[src/rtl/spi_pkg.sv]
// spi_pkg: shared types and constants for the SPI mode-0 slave responder.
//   spi_slv_state_e : frame-level FSM state (IDLE / ACTIVE)
//   SPI_DATA_W      : default word width
//   SPI_FILL        : word sent on underrun when echo is disabled
package spi_pkg;

  typedef enum logic {IDLE, ACTIVE} spi_slv_state_e;

  localparam int SPI_DATA_W = 8;
  localparam logic [SPI_DATA_W-1:0] SPI_FILL = '0;

endpackage

[src/rtl/spi_sync_edge.sv]
// spi_sync_edge: STAGES-flop synchronizer followed by a registered
// rise/fall detector. Each pulse is one clk wide and appears STAGES+1
// clk edges after the input changes at the pin.
// Ports:
//   clk, reset : system clock, async active-high reset
//   din        : asynchronous input
//   rise, fall : one-cycle edge pulses of the synchronized input
module spi_sync_edge #(
  parameter int STAGES = 2
) (
  input  logic clk,
  input  logic reset,
  input  logic din,
  output logic rise,
  output logic fall
);

  logic [STAGES-1:0] sync_q;
  logic              prev;

  always_ff @(posedge clk or posedge reset) begin
    if (reset) begin
      sync_q <= '0;
      prev   <= 1'b0;
      rise   <= 1'b0;
      fall   <= 1'b0;
    end else begin
      sync_q <= {sync_q[STAGES-2:0], din};
      prev   <= sync_q[STAGES-1];
      rise   <= sync_q[STAGES-1] & ~prev;
      fall   <= ~sync_q[STAGES-1] & prev;
    end
  end

endmodule

[src/rtl/spi_slave_responder.sv]
// spi_slave_responder: SPI mode-0 slave transceiver, oversampled by clk.
// Receives MOSI words MSB first and returns response words on MISO in the
// same frame. Responses come from a one-entry holding register.
// Optional build macro: SPI_SLAVE_ECHO_EN -- when defined, an underrun
// sends the last completed rx_data instead of all zeros.
// Ports:
//   clk, reset          : system clock (>= 8x sclk), async active-high reset
//   sclk, mosi, start   : master-side inputs (start high for whole frame)
//   miso                : slave data out, 0 while idle
//   tx_data/valid/ready : holding register write handshake
//   rx_data, rx_valid   : last received word and its one-cycle strobe
//   tx_underrun         : strobe when a word loads from an empty holding reg
//   busy                : frame active
//
//   state  | meaning
//   IDLE   | no frame; miso held low, waiting for start rise
//   ACTIVE | frame in progress; shifting on sclk edges
module spi_slave_responder
  import spi_pkg::*;
#(
  parameter int DATA_W      = SPI_DATA_W,
  parameter int SYNC_STAGES = 2
) (
  input  logic              clk,
  input  logic              reset,
  input  logic              sclk,
  input  logic              mosi,
  input  logic              start,
  output logic              miso,
  input  logic [DATA_W-1:0] tx_data,
  input  logic              tx_valid,
  output logic              tx_ready,
  output logic [DATA_W-1:0] rx_data,
  output logic              rx_valid,
  output logic              tx_underrun,
  output logic              busy
);

  localparam int CNT_W = (DATA_W > 1) ? $clog2(DATA_W) : 1;

  logic sclk_rise, sclk_fall, start_rise, start_fall;
  logic [SYNC_STAGES-1:0] mosi_q;
  logic mosi_s;

  spi_slv_state_e    state;
  logic [DATA_W-1:0] tx_shift, rx_shift, hold;
  logic              hold_full;
  logic [CNT_W-1:0]  bit_cnt;
  logic [DATA_W-1:0] fill_value, load_word;

  spi_sync_edge #(.STAGES(SYNC_STAGES)) u_sclk_edge (
    .clk(clk), .reset(reset), .din(sclk), .rise(sclk_rise), .fall(sclk_fall)
  );

  spi_sync_edge #(.STAGES(SYNC_STAGES)) u_start_edge (
    .clk(clk), .reset(reset), .din(start), .rise(start_rise), .fall(start_fall)
  );

  // mosi only needs to be stable around the sclk rise pulse, so a plain
  // synchronizer is enough.
  always_ff @(posedge clk or posedge reset) begin
    if (reset) mosi_q <= '0;
    else       mosi_q <= {mosi_q[SYNC_STAGES-2:0], mosi};
  end
  assign mosi_s = mosi_q[SYNC_STAGES-1];

`ifdef SPI_SLAVE_ECHO_EN
  assign fill_value = rx_data;
`else
  assign fill_value = DATA_W'(SPI_FILL);
`endif

  assign load_word = hold_full ? hold : fill_value;
  assign tx_ready  = ~hold_full;

  always_ff @(posedge clk or posedge reset) begin
    if (reset) begin
      state       <= IDLE;
      tx_shift    <= '0;
      rx_shift    <= '0;
      bit_cnt     <= '0;
      rx_data     <= '0;
      rx_valid    <= 1'b0;
      tx_underrun <= 1'b0;
      miso        <= 1'b0;
      busy        <= 1'b0;
      hold        <= '0;
      hold_full   <= 1'b0;
    end else begin
      rx_valid    <= 1'b0;
      tx_underrun <= 1'b0;

      case (state)
        IDLE: begin
          miso <= 1'b0;
          if (start_rise) begin
            state     <= ACTIVE;
            busy      <= 1'b1;
            bit_cnt   <= '0;
            rx_shift  <= '0;
            tx_shift  <= load_word;
            miso      <= load_word[DATA_W-1];
            hold_full <= 1'b0;
            if (!hold_full) tx_underrun <= 1'b1;
          end
        end

        ACTIVE: begin
          if (start_fall) begin
            // Partial word is dropped; nothing reaches rx_data.
            state   <= IDLE;
            busy    <= 1'b0;
            bit_cnt <= '0;
            miso    <= 1'b0;
          end else if (sclk_rise) begin
            rx_shift <= {rx_shift[DATA_W-2:0], mosi_s};
            if (bit_cnt == CNT_W'(DATA_W-1)) begin
              rx_data  <= {rx_shift[DATA_W-2:0], mosi_s};
              rx_valid <= 1'b1;
              bit_cnt  <= '0;
            end else begin
              bit_cnt <= bit_cnt + CNT_W'(1);
            end
          end else if (sclk_fall) begin
            // bit_cnt == 0 on a fall means the previous word just completed.
            if (bit_cnt == '0) begin
              tx_shift  <= load_word;
              miso      <= load_word[DATA_W-1];
              hold_full <= 1'b0;
              if (!hold_full) tx_underrun <= 1'b1;
            end else begin
              tx_shift <= {tx_shift[DATA_W-2:0], 1'b0};
              miso     <= tx_shift[DATA_W-2];
            end
          end
        end

        default: state <= IDLE;
      endcase

      // A write lands after any load in the same cycle, so it refills the
      // holding register rather than joining the word just loaded.
      if (tx_valid && !hold_full) begin
        hold      <= tx_data;
        hold_full <= 1'b1;
      end
    end
  end

endmodule

[config.mk]
export PLATFORM = ihp-sg13g2
export DESIGN_NAME = spi_slave_responder
export DESIGN_NICKNAME = d
export VERILOG_FILES = /design/src/rtl/spi_pkg.sv /design/src/rtl/spi_sync_edge.sv /design/src/rtl/spi_slave_responder.sv
export SDC_FILE = /design/constraint.sdc
export NUM_CORES = 1
export LEC_CHECK = 0
export BUFFER_PORTS_ARGS = -buffer_cell sg13g2_buf_2
export CORE_MARGIN = 20
export CORE_UTILIZATION = 55
export DETAILED_ROUTE_END_ITERATION = 8
export MAX_ROUTING_LAYER = Metal4
export PLACE_DENSITY = 0.79
export RECOVER_POWER = 50
export SLEW_MARGIN = 20
export SYNTH_ARGS = -nofsm -noshare
export SYNTH_HDL_FRONTEND = slang
export SYNTH_SLANG_ARGS = --single-unit
export TNS_END_PERCENT = 30
[constraint.sdc]
create_clock -name clk -period 1.6 [get_ports clk]
set_clock_uncertainty 0.05 [all_clocks]
set_input_delay 0.24 -clock clk [delete_from_list [all_inputs] [get_ports clk]]
set_output_delay 0.24 -clock clk [all_outputs]
set_load 0.02 [all_outputs]
==> metrics.txt, run 1 <==
worst hold stages=1; WP data required=1.67 ns; core area=6169 µm²; PD cells=728.4 nW/µm²; design area=4131 µm²; CTS buffer count=9; die area=14890 µm²; part of the power in combinational logic=12.6%; largest net degree at the start of global routing=9; CTS max path bufs=2; Reg2Reg Setup Slack=0.23 ns; max-fanout violation count=0; CP arrival=1.43 ns; drt wl/cell=25.46 µm; synthesized area per cell=22.30 µm²; CP endpoint kind=flip-flop; # clock sinks=51; Post-CTS Resized=0; RSZ-0062 raised after global routing=false; Placement Setup Slack=0.3218 ns; # diodes=0; final setup fails=0; drt drc=0; Port-buffer cells=26; Synth Net Count=180; row cnt=20; min setup slack post-route=0.2344 ns; worst setup path endpoint=rx_data[0]$_DFFE_PP0P_; Hold Path Class=input pin to flip-flop; share of layout cells above drive strength 1=17.21%; io pins=27; Overflow after GRT=0; nets=226; power share of the clock group=16.1%; largest family of logic cells by synthesized area=simple AND/OR/NAND/NOR gates; relative slew slack=90.73%; Setup CP Type=flip-flop to flip-flop; CTS hold repair buffers=0; Critical R2R Launch=state$_DFF_PP0_; # Max-Cap Violations=0; Clock Pin Slew Worst Setup and Hold Paths=0.05 ns; Cell Int Power=2.448 mW; antenna violations before repair=0; Clock Root Buffer=buf_4; Final Cycle Share=85.35%; Vias=1315; mux share of post-synthesis cell area=9.315%; switching power=0.5609 mW; first-pass GRT wire length=9050 µm; Well Taps=0; CTS H-tree depth=3; max-slew violation count=0; Layout area overhead=11.62%; Die Y=122.0 µm; Post-Route WL=5473 µm; hpwl dp=4186 µm; Synth area leaders=dfrbpq_1 68%, mux2_1 9.3%, a22oi_1 3.5%; Sw Ratio=18.64%; leading area contributor after synthesis=dfrbpq_1; DRT Pass-1 Iters=4; register share of total power=71.4%; post-layout min period=1.366 ns; Final Hold Vio Count=0; compound-cell area share of the yosys netlist=8.763%; simple-gate share of the synthesized area=9.952%; Placer Congestion=0.6028; antenna-violating nets left=0; synth unique cells=24; Worst-Skew Late Latency=0.23 ns; setup TNS=0 ns; initial core utilization=60.00%; 1st-iter DRT viols=62; register bit count reported by yosys=51; Leak Pwr=150.1 nW; max frequency=732.3 MHz; Setup Fix Bufs, Post-CTS=0; Post-Syn Area=3701 µm²; Die W=122.0 µm; reg2reg end=rx_data[0]$_DFFE_PP0P_; post-synthesis xor/xnor area fraction=0.3922%; cell area after placement=3983 µm²; Worst-Margin Slew=0.2325 ns; Total GRT Usage=7.789%; vias in the first global route=1377; status=complete, no violations; post-synthesis sequential area ratio=67.51%; Synth top cells by count=51 x dfrbpq_1, 19 x mux2_1, 15 x inv_1; Worst Reg-to-Reg Cells=5; CP Max Fanout=8; top_reg_cell synth=dfrbpq_1; Mapped Cells=166; mean number of vias per cell=6.116; top-count cell post-synth=dfrbpq_1; CTS tree=done; Ys Warns=1; Synth top area share=67.51%; VDD IR-drop max=5.215 mV; total power=3.009 mW; crit start category=flip-flop; crit path from=state$_DFF_PP0_
-- sequential cells by signal, indices dropped and copies added, names as in the netlist, 2 cells and up --
name	count
bit_cnt	3
hold	8
u_start_edge.sync_q	2
rx_shift	7
rx_data	8
u_sclk_edge.sync_q	2
mosi_q	2
tx_shift	7
-- cell type report --
type                    instances  area [µm²]
multi-input cells              94        1049
clock buffers                   9       130.6
inverters                      15       81.65
fillers                       295        2038
flip-flops and latches         51        2498
clock inverters                 5       27.22
repair buffers                 41       344.7
-- layout by cell type (no fill, tap or decap), drive strengths merged --
cell and count:
a21o 2, a21oi 10, a22oi 12, and2 2
buf 50, dfrbpq 51, inv 20, mux2 19
nand2 7, nand2b 5, nand3 8, nand4 1
nor2 7, nor2b 9, o21ai 8, or2 2
or3 1, xnor2 1
-- worst min-delay path by stage --
stage,endpoint,slack [ns],from
2_1_floorplan,mosi_q[1]$_DFF_PP0_,0.13,mosi_q[0]$_DFF_PP0_
3_3_place_gp,mosi_q[1]$_DFF_PP0_,0.13,mosi_q[0]$_DFF_PP0_
3_5_place_dp,u_sclk_edge.sync_q[1]$_DFF_PP0_,0.14,u_sclk_edge.sync_q[0]$_DFF_PP0_
4_1_cts,u_sclk_edge.sync_q[0]$_DFF_PP0_,0.04,sclk
5_1_grt,u_sclk_edge.sync_q[0]$_DFF_PP0_,0.03,sclk
6_report,mosi_q[0]$_DFF_PP0_,0.05,mosi
-- per-stage QoR --
step                      hold WS (ns)  std cells  utilization, %
after floorplan                 0.1336        166               -
after global placement          0.1339        201           64.56
after detailed placement        0.1363        201           64.56
after CTS                      0.03922        215           67.12
after global routing           0.02508        215           66.97
final                          0.04597        215           66.97
-- power groups by stage --
stage	Sequential (mW)	Clock, mW	Combinational [mW]
floorplan	2.14	0	0.281
global placement	2.16	0	0.367
detailed placement	2.17	0	0.383
CTS	2.15	0.494	0.384
global route	2.17	0.538	0.421
finish	2.15	0.483	0.378
-- critical path: stages, from the launching register on --
cell and delay (ns):
dfrbpq_1 0.25, nor2b_1 0.23, nand3_1 0.18, nor2_2 0.15, buf_1 0.19, mux2_1 0.20
-- layer usage --
layer	GRT usage, %	vias to the layer above	wire length, µm
Metal5	-	-	0
Metal4	0	0	39
Metal3	8.931	12	2414
Metal2	14.08	598	3020
Metal1	-	705	-
-- kinds of logic (layout without fill, tap and decap cells) --
kind of cell | after synthesis | count (layout)
AO/OA/AOI/OAI | 32 | 32
XOR/XNOR | 1 | 1
buffers and inverters | 21 | 70
flip-flops | 51 | 51
multiplexers | 19 | 19
AND/OR/NAND/NOR | 42 | 42
(Power assumes the default switching activity.)
==> run 2, diff against run 1 <==
--- a/config.mk
+++ b/config.mk
@@ -8,9 +8,10 @@
 export BUFFER_PORTS_ARGS = -buffer_cell sg13g2_buf_2
 export CORE_MARGIN = 20
 export CORE_UTILIZATION = 55
+export CTS_CLUSTER_DIAMETER = 100
 export DETAILED_ROUTE_END_ITERATION = 8
 export MAX_ROUTING_LAYER = Metal4
-export PLACE_DENSITY = 0.79
+export PLACE_DENSITY = 0.77
 export RECOVER_POWER = 50
 export SLEW_MARGIN = 20
 export SYNTH_ARGS = -nofsm -noshare
==> run 2 against run 1 <==
Compared with the run above: utilization decreased by 0.18 points; cell area decreased by 0.26%; maximum frequency increased by 19%; final cell count unchanged; register-to-register slack improved by 0.22 ns; via count increased by 1.1%; total power decreased by 0.11%; worst setup slack improved by 0.22 ns; largest cell class unchanged; highest routed layer unchanged; wire length decreased by 0.66%; critical path type unchanged; critical path depth unchanged.
==> metrics.txt, run 2 (same netlist as run 1, synthesis figures left out) <==
WP data required=1.66 ns; Cell Chain, Critical Path=nor2b_2, nand3_1, nor2_2, buf_1, mux2_1; status=complete, no violations; Post-Route WL=5437 µm; CTS buffer count=9; CP arrival=1.20 ns; Cell Int Power=2.448 mW; CTS max path bufs=2; wire length on Metal2=2966 µm; max-slew violation count=0; PD cells=729.5 nW/µm²; Sw Ratio=18.55%; row cnt=20; crit start category=flip-flop; largest net degree at the start of global routing=9; Worst-Margin Slew=0.2304 ns; mean number of vias per cell=6.186; # Max-Cap Violations=0; Metal3 GRT Util=8.486%; power share of the clock group=15.9%; Port-buffer cells=26; hpwl dp=4136 µm; Placer Congestion=0.6233; CTS hold repair buffers=0; Well Taps=0; Setup CP Type=flip-flop to flip-flop; share of layout cells above drive strength 1=13.95%; Metal3 routed WL=2395 µm; VDD IR-drop max=4.283 mV; nets=226; CTS H-tree depth=3; Clock Root Buffer=buf_4; antenna violations before repair=0; Overflow after GRT=0; most frequent cells in the layout=51 x dfrbpq_1, 23 x buf_1, 20 x inv_1; setup TNS=0 ns; Critical Path Slowest Stage Cell=buf_1; core area=6169 µm²; Filler Cell Count=286; Final Hold Vio Count=0; final setup fails=0; busiest grt layer=Metal2; 1st-iter DRT viols=59; Vias=1330; max frequency=874.5 MHz; CP endpoint kind=flip-flop; CTS tree=done; Layout Cells excl Fill=215; switching power=0.5577 mW; Setup Fix Bufs, Post-CTS=0; relative slew slack=90.81%; Post-CTS Resized=0; commonest non-fill, non-tap cell in the layout=dfrbpq_1; part of the power in combinational logic=12.7%; post-layout min period=1.143 ns; Clock Pin Slew Worst Setup and Hold Paths=0.05 ns; vias in the first global route=1380; Metal2 usage=13.43%; initial core utilization=60.00%; Core Util, Final=66.79%; # diodes=0; # clock sinks=51; Die Y=122.0 µm; antenna-violating nets left=0; crit-path max cell delay=0.21 ns; CP Max Fanout=8; register share of total power=71.5%; CP top delay family=simple AND/OR/NAND/NOR gates; DRT Pass-1 Iters=4; WHS=0.04580 ns; Worst-Skew Late Latency=0.23 ns; RSZ-0062 raised after global routing=false; Leak Pwr=151.9 nW; Hold Path Class=input pin to flip-flop; top flop regs=hold x8, rx_data x8; GR Util Metal4=0%; routed wl Metal4=76 µm; Layout area overhead=11.32%; first-pass GRT wire length=8560 µm; drt wl/cell=25.29 µm; max-fanout violation count=0; Total GRT Usage=7.417%; Final Cycle Share=71.47%; Cells after DPL=201; io pins=27; drt drc=0; die area=14890 µm²; Die W=122.0 µm; WP buf/inv=1
-- run 2: cell count changes in the layout (fill, tap and decap cells not counted) --
cell     delta
nor2b_1     -1
buf_2       -8
nor2b_2     +1
buf_1       +8
-- run 2: power groups by stage --
| stage | combinational (mW) | sequential (mW) | clock, mW |
|---|---|---|---|
| after floorplan | 0.281 | 2.14 | 0 |
| after global placement | 0.364 | 2.16 | 0 |
| after detailed placement | 0.386 | 2.17 | 0 |
| after CTS | 0.387 | 2.15 | 0.486 |
| after global routing | 0.417 | 2.16 | 0.532 |
| final | 0.381 | 2.15 | 0.477 |
-- run 2: routing by layer --
metal	vias up	part of all wire [%]
Metal5	-	0
Metal3	17	44
Metal4	0	1.4
Metal2	609	55
Metal1	704	-
-- run 2: per-stage QoR --
stage | total power, mW | setup WS [ns] | area, µm²
after detailed placement | 2.557 | 0.4653 | 3984
after global routing | 3.111 | 0.3680 | 4121
final | 3.006 | 0.4565 | 4121
after CTS | 3.021 | 0.4538 | 4142
after floorplan | 2.425 | 0.2098 | 3701
after global placement | 2.527 | 0.5192 | 3984
-- run 2: worst paths after layout --
path | startpoint | endpoint | slack [ns] | cells after the start
worst max-delay path | state$_DFF_PP0_ | rx_data[6]$_DFFE_PP0P_ | 0.46 | 5
worst min-delay path | sclk | u_sclk_edge.sync_q[0]$_DFF_PP0_ | 0.05 | 1
worst max register to register | state$_DFF_PP0_ | rx_data[6]$_DFFE_PP0P_ | 0.46 | 5
worst min register to register | mosi_q[0]$_DFF_PP0_ | mosi_q[1]$_DFF_PP0_ | 0.15 | 0
max in group asynchronous | reset | rx_data[6]$_DFFE_PP0P_ | 0.70 | 4
min in group asynchronous | reset | hold[7]$_DFFE_PP0P_ | 0.29 | 2
-- run 2: cell type report --
type,count,area (µm²),share of cell area (%)
flip-flops and latches,51,2498,60.63
repair buffers,41,330.2,8.014
inverters,15,81.65,1.982
clock buffers,9,130.6,3.170
clock inverters,5,27.22,0.6605
multi-input cells,94,1052,25.54
==> run 3, diff against run 2 <==
--- a/config.mk
+++ b/config.mk
@@ -5,6 +5,7 @@
 export SDC_FILE = /design/constraint.sdc
 export NUM_CORES = 1
 export LEC_CHECK = 0
+export ABC_AREA = 1
 export BUFFER_PORTS_ARGS = -buffer_cell sg13g2_buf_2
 export CORE_MARGIN = 20
 export CORE_UTILIZATION = 55
==> constraint.sdc (replaced) <==
create_clock -name clk -period 1.1 [get_ports clk]
set_clock_uncertainty 0.05 [all_clocks]
set_input_delay 0.165 -clock clk [delete_from_list [all_inputs] [get_ports clk]]
set_output_delay 0.165 -clock clk [all_outputs]
set_load 0.02 [all_outputs]
==> run 3 against run 2 <==
Compared with the run above: total power rose by 51%; clock-buffer cell count did not move; highest routed layer unchanged; first-iteration DRC count fell by 19%; maximum frequency rose by 13%; worst setup slack got worse by 0.37 ns; flip-flop and latch count did not move; via count rose by 5.0%.
==> metrics.txt, run 3 <==
io pins=27; Cells after DPL=238; Well Taps=0; Mapped Cells=200; DRT Pass-1 Iters=4; # clock sinks=51; Port-buffer cells=26; core area=6554 µm²; max frequency=985.9 MHz; Layout Cells excl Fill=258; leading area contributor after synthesis=dfrbpq_1; register bit count reported by yosys=51; Synth top area share=65.76%; commonest non-fill, non-tap cell in the layout=dfrbpq_1; CTS H-tree depth=3; Final Cycle Share=92.21%; Die Y=123.1 µm; largest net degree at the start of global routing=9; Post-Syn Area=3799 µm²; Final Hold Vio Count=0; Total GRT Usage=7.215%; Worst-Skew Late Latency=0.23 ns; WP data required=1.17 ns; # Max-Cap Violations=0; top-count cell post-synth=dfrbpq_1; row cnt=21; crit start category=flip-flop; # diodes=0; status=complete, no violations; relative slew slack=84.50%; Vias=1397; final setup fails=0; Leak Pwr=163.1 nW; drt wl/cell=20.63 µm; vias in the first global route=1487; Synth area leaders=dfrbpq_1 66%, nand2_1 6.7%, o21ai_1 5.0%; hpwl dp=3964 µm; synth unique cells=18; most frequent cells in the layout=50 x dfrbpq_1, 34 x nand2_1, 29 x inv_1; Worst-Margin Slew=0.3886 ns; Clock Root Buffer=buf_4; CP endpoint kind=flip-flop; CTS max path bufs=2; antenna-violating nets left=0; nets=269; CTS buffer count=9; Overflow after GRT=0; Clock Pin Slew Worst Setup and Hold Paths=0.05 ns; max-fanout violation count=0; Ys Warns=1; drt drc=0; CP Max Fanout=8; post-layout min period=1.014 ns; share of layout cells above drive strength 1=17.05%; PD cells=1052 nW/µm²; antenna violations before repair=0; Die W=123.1 µm; Hold Path Class=input pin to flip-flop; 1st-iter DRT viols=48; first-pass GRT wire length=8740 µm; Setup CP Type=flip-flop to flip-flop; Layout area overhead=13.51%; WHS=0.06136 ns; synthesized area per cell=19.00 µm²; initial core utilization=57.97%; mean number of vias per cell=5.415; post-synthesis sequential area ratio=65.76%; Synth top cells by count=51 x dfrbpq_1, 35 x nand2_1, 24 x inv_1; die area=15160 µm²; max-slew violation count=0; VDD IR-drop max=11.64 mV; CP arrival=1.08 ns; top_reg_cell synth=dfrbpq_1; top flop regs=hold x8, rx_data x8; Placer Congestion=0.6083; Post-Route WL=5323 µm; Synth Net Count=214; CTS tree=done
[run 3: cell count changes after synthesis, moves of 3 or more]
cell     delta
nand2_1    +28
o21ai_1    +13
mux2_1     -12
a22oi_1    -10
nor2b_1    +10
inv_1       +9
a21oi_1     -5
nor2_1      +5
nand2_2     +3
[run 3: what timing repair did]
item                                    CTS  global route
gates resized for setup                   0             2
hold endpoints to repair                  3             0
hold buffers                              3             0
setup buffers                             0             3
endpoints found under the setup margin    0            10
[run 3: routing by layer]
metal / wire (µm) / part of all wire, % / track usage (%) / vias to the layer above
Metal5: 0 / 0 / - / -
Metal4: 84 / 1.6 / 0.2460 / 0
Metal3: 2084 / 39 / 7.614 / 18
Metal2: 3154 / 59 / 13.65 / 591
Metal1: - / - / - / 788
[run 3: final timing paths]
| kind | to | cells past startpoint | startpoint | slack (ns) |
|---|---|---|---|---|
| min in group asynchronous | u_start_edge.sync_q[1]$_DFF_PP0_ | 2 | reset | 0.18 |
| setup reg to reg | tx_shift[6]$_DFFE_PP0P_ | 8 | state$_DFF_PP0_ | 0.09 |
| hold / removal | hold[7]$_DFFE_PP0P_ | 3 | tx_data[7] | 0.06 |
| max in group asynchronous | rx_data[0]$_DFFE_PP0P_ | 4 | reset | 0.33 |
| hold reg to reg | u_start_edge.sync_q[1]$_DFF_PP0_ | 0 | u_start_edge.sync_q[0]$_DFF_PP0_ | 0.15 |
| setup / recovery | tx_shift[6]$_DFFE_PP0P_ | 8 | state$_DFF_PP0_ | 0.09 |
[run 3: worst max-delay path: stages, from the launching register on]
cell and delay (ns):
dfrbpq_2 0.22, inv_1 0.08, nor2_2 0.11, inv_1 0.05
nand2_1 0.05, nand2_2 0.12, buf_1 0.10, nand2b_1 0.03
nor2b_1 0.08
[run 3: layout make-up]
type,instances,area (µm²)
inverter,24,130.6
timing repair buffer,48,424.6
sequential,51,2500
multi-input combinational,121,1100
clock buffer,9,130.6
fill,322,2241
clock inverter,5,27.22
[run 3: metrics by stage]
step / setup TNS [ns] / setup slack, ns / util, % / cell area [µm²] / power, mW
global placement: 0 / 0.08412 / 62.57 / 4101 / 3.841
global route: -0.004007 / -0.004007 / 65.81 / 4313 / 4.735
CTS: 0 / 0.03821 / 65.73 / 4307 / 4.555
detailed placement: 0 / 0.05118 / 62.57 / 4101 / 3.866
finish: 0 / 0.08566 / 65.81 / 4313 / 4.538
floorplan: 0 / 0.1860 / - / 3801 / 3.650
[run 3: logic make-up after synthesis]
logic type	Yosys count	share of synthesized area, %
compound gates	27	6.541
simple gates	87	18.96
buf+inv	28	5.396
mux	7	3.343
flops	51	65.76
[run 3: power by group]
| group | total, mW | switching, mW | internal (mW) |
|---|---|---|---|
| logic | 0.720 | 0.353 | 0.367 |
| clock network | 0.693 | 0.378 | 0.315 |
| registers | 3.13 | 0.127 | 3.00 |
| total | 4.54 | 0.858 | 3.68 |
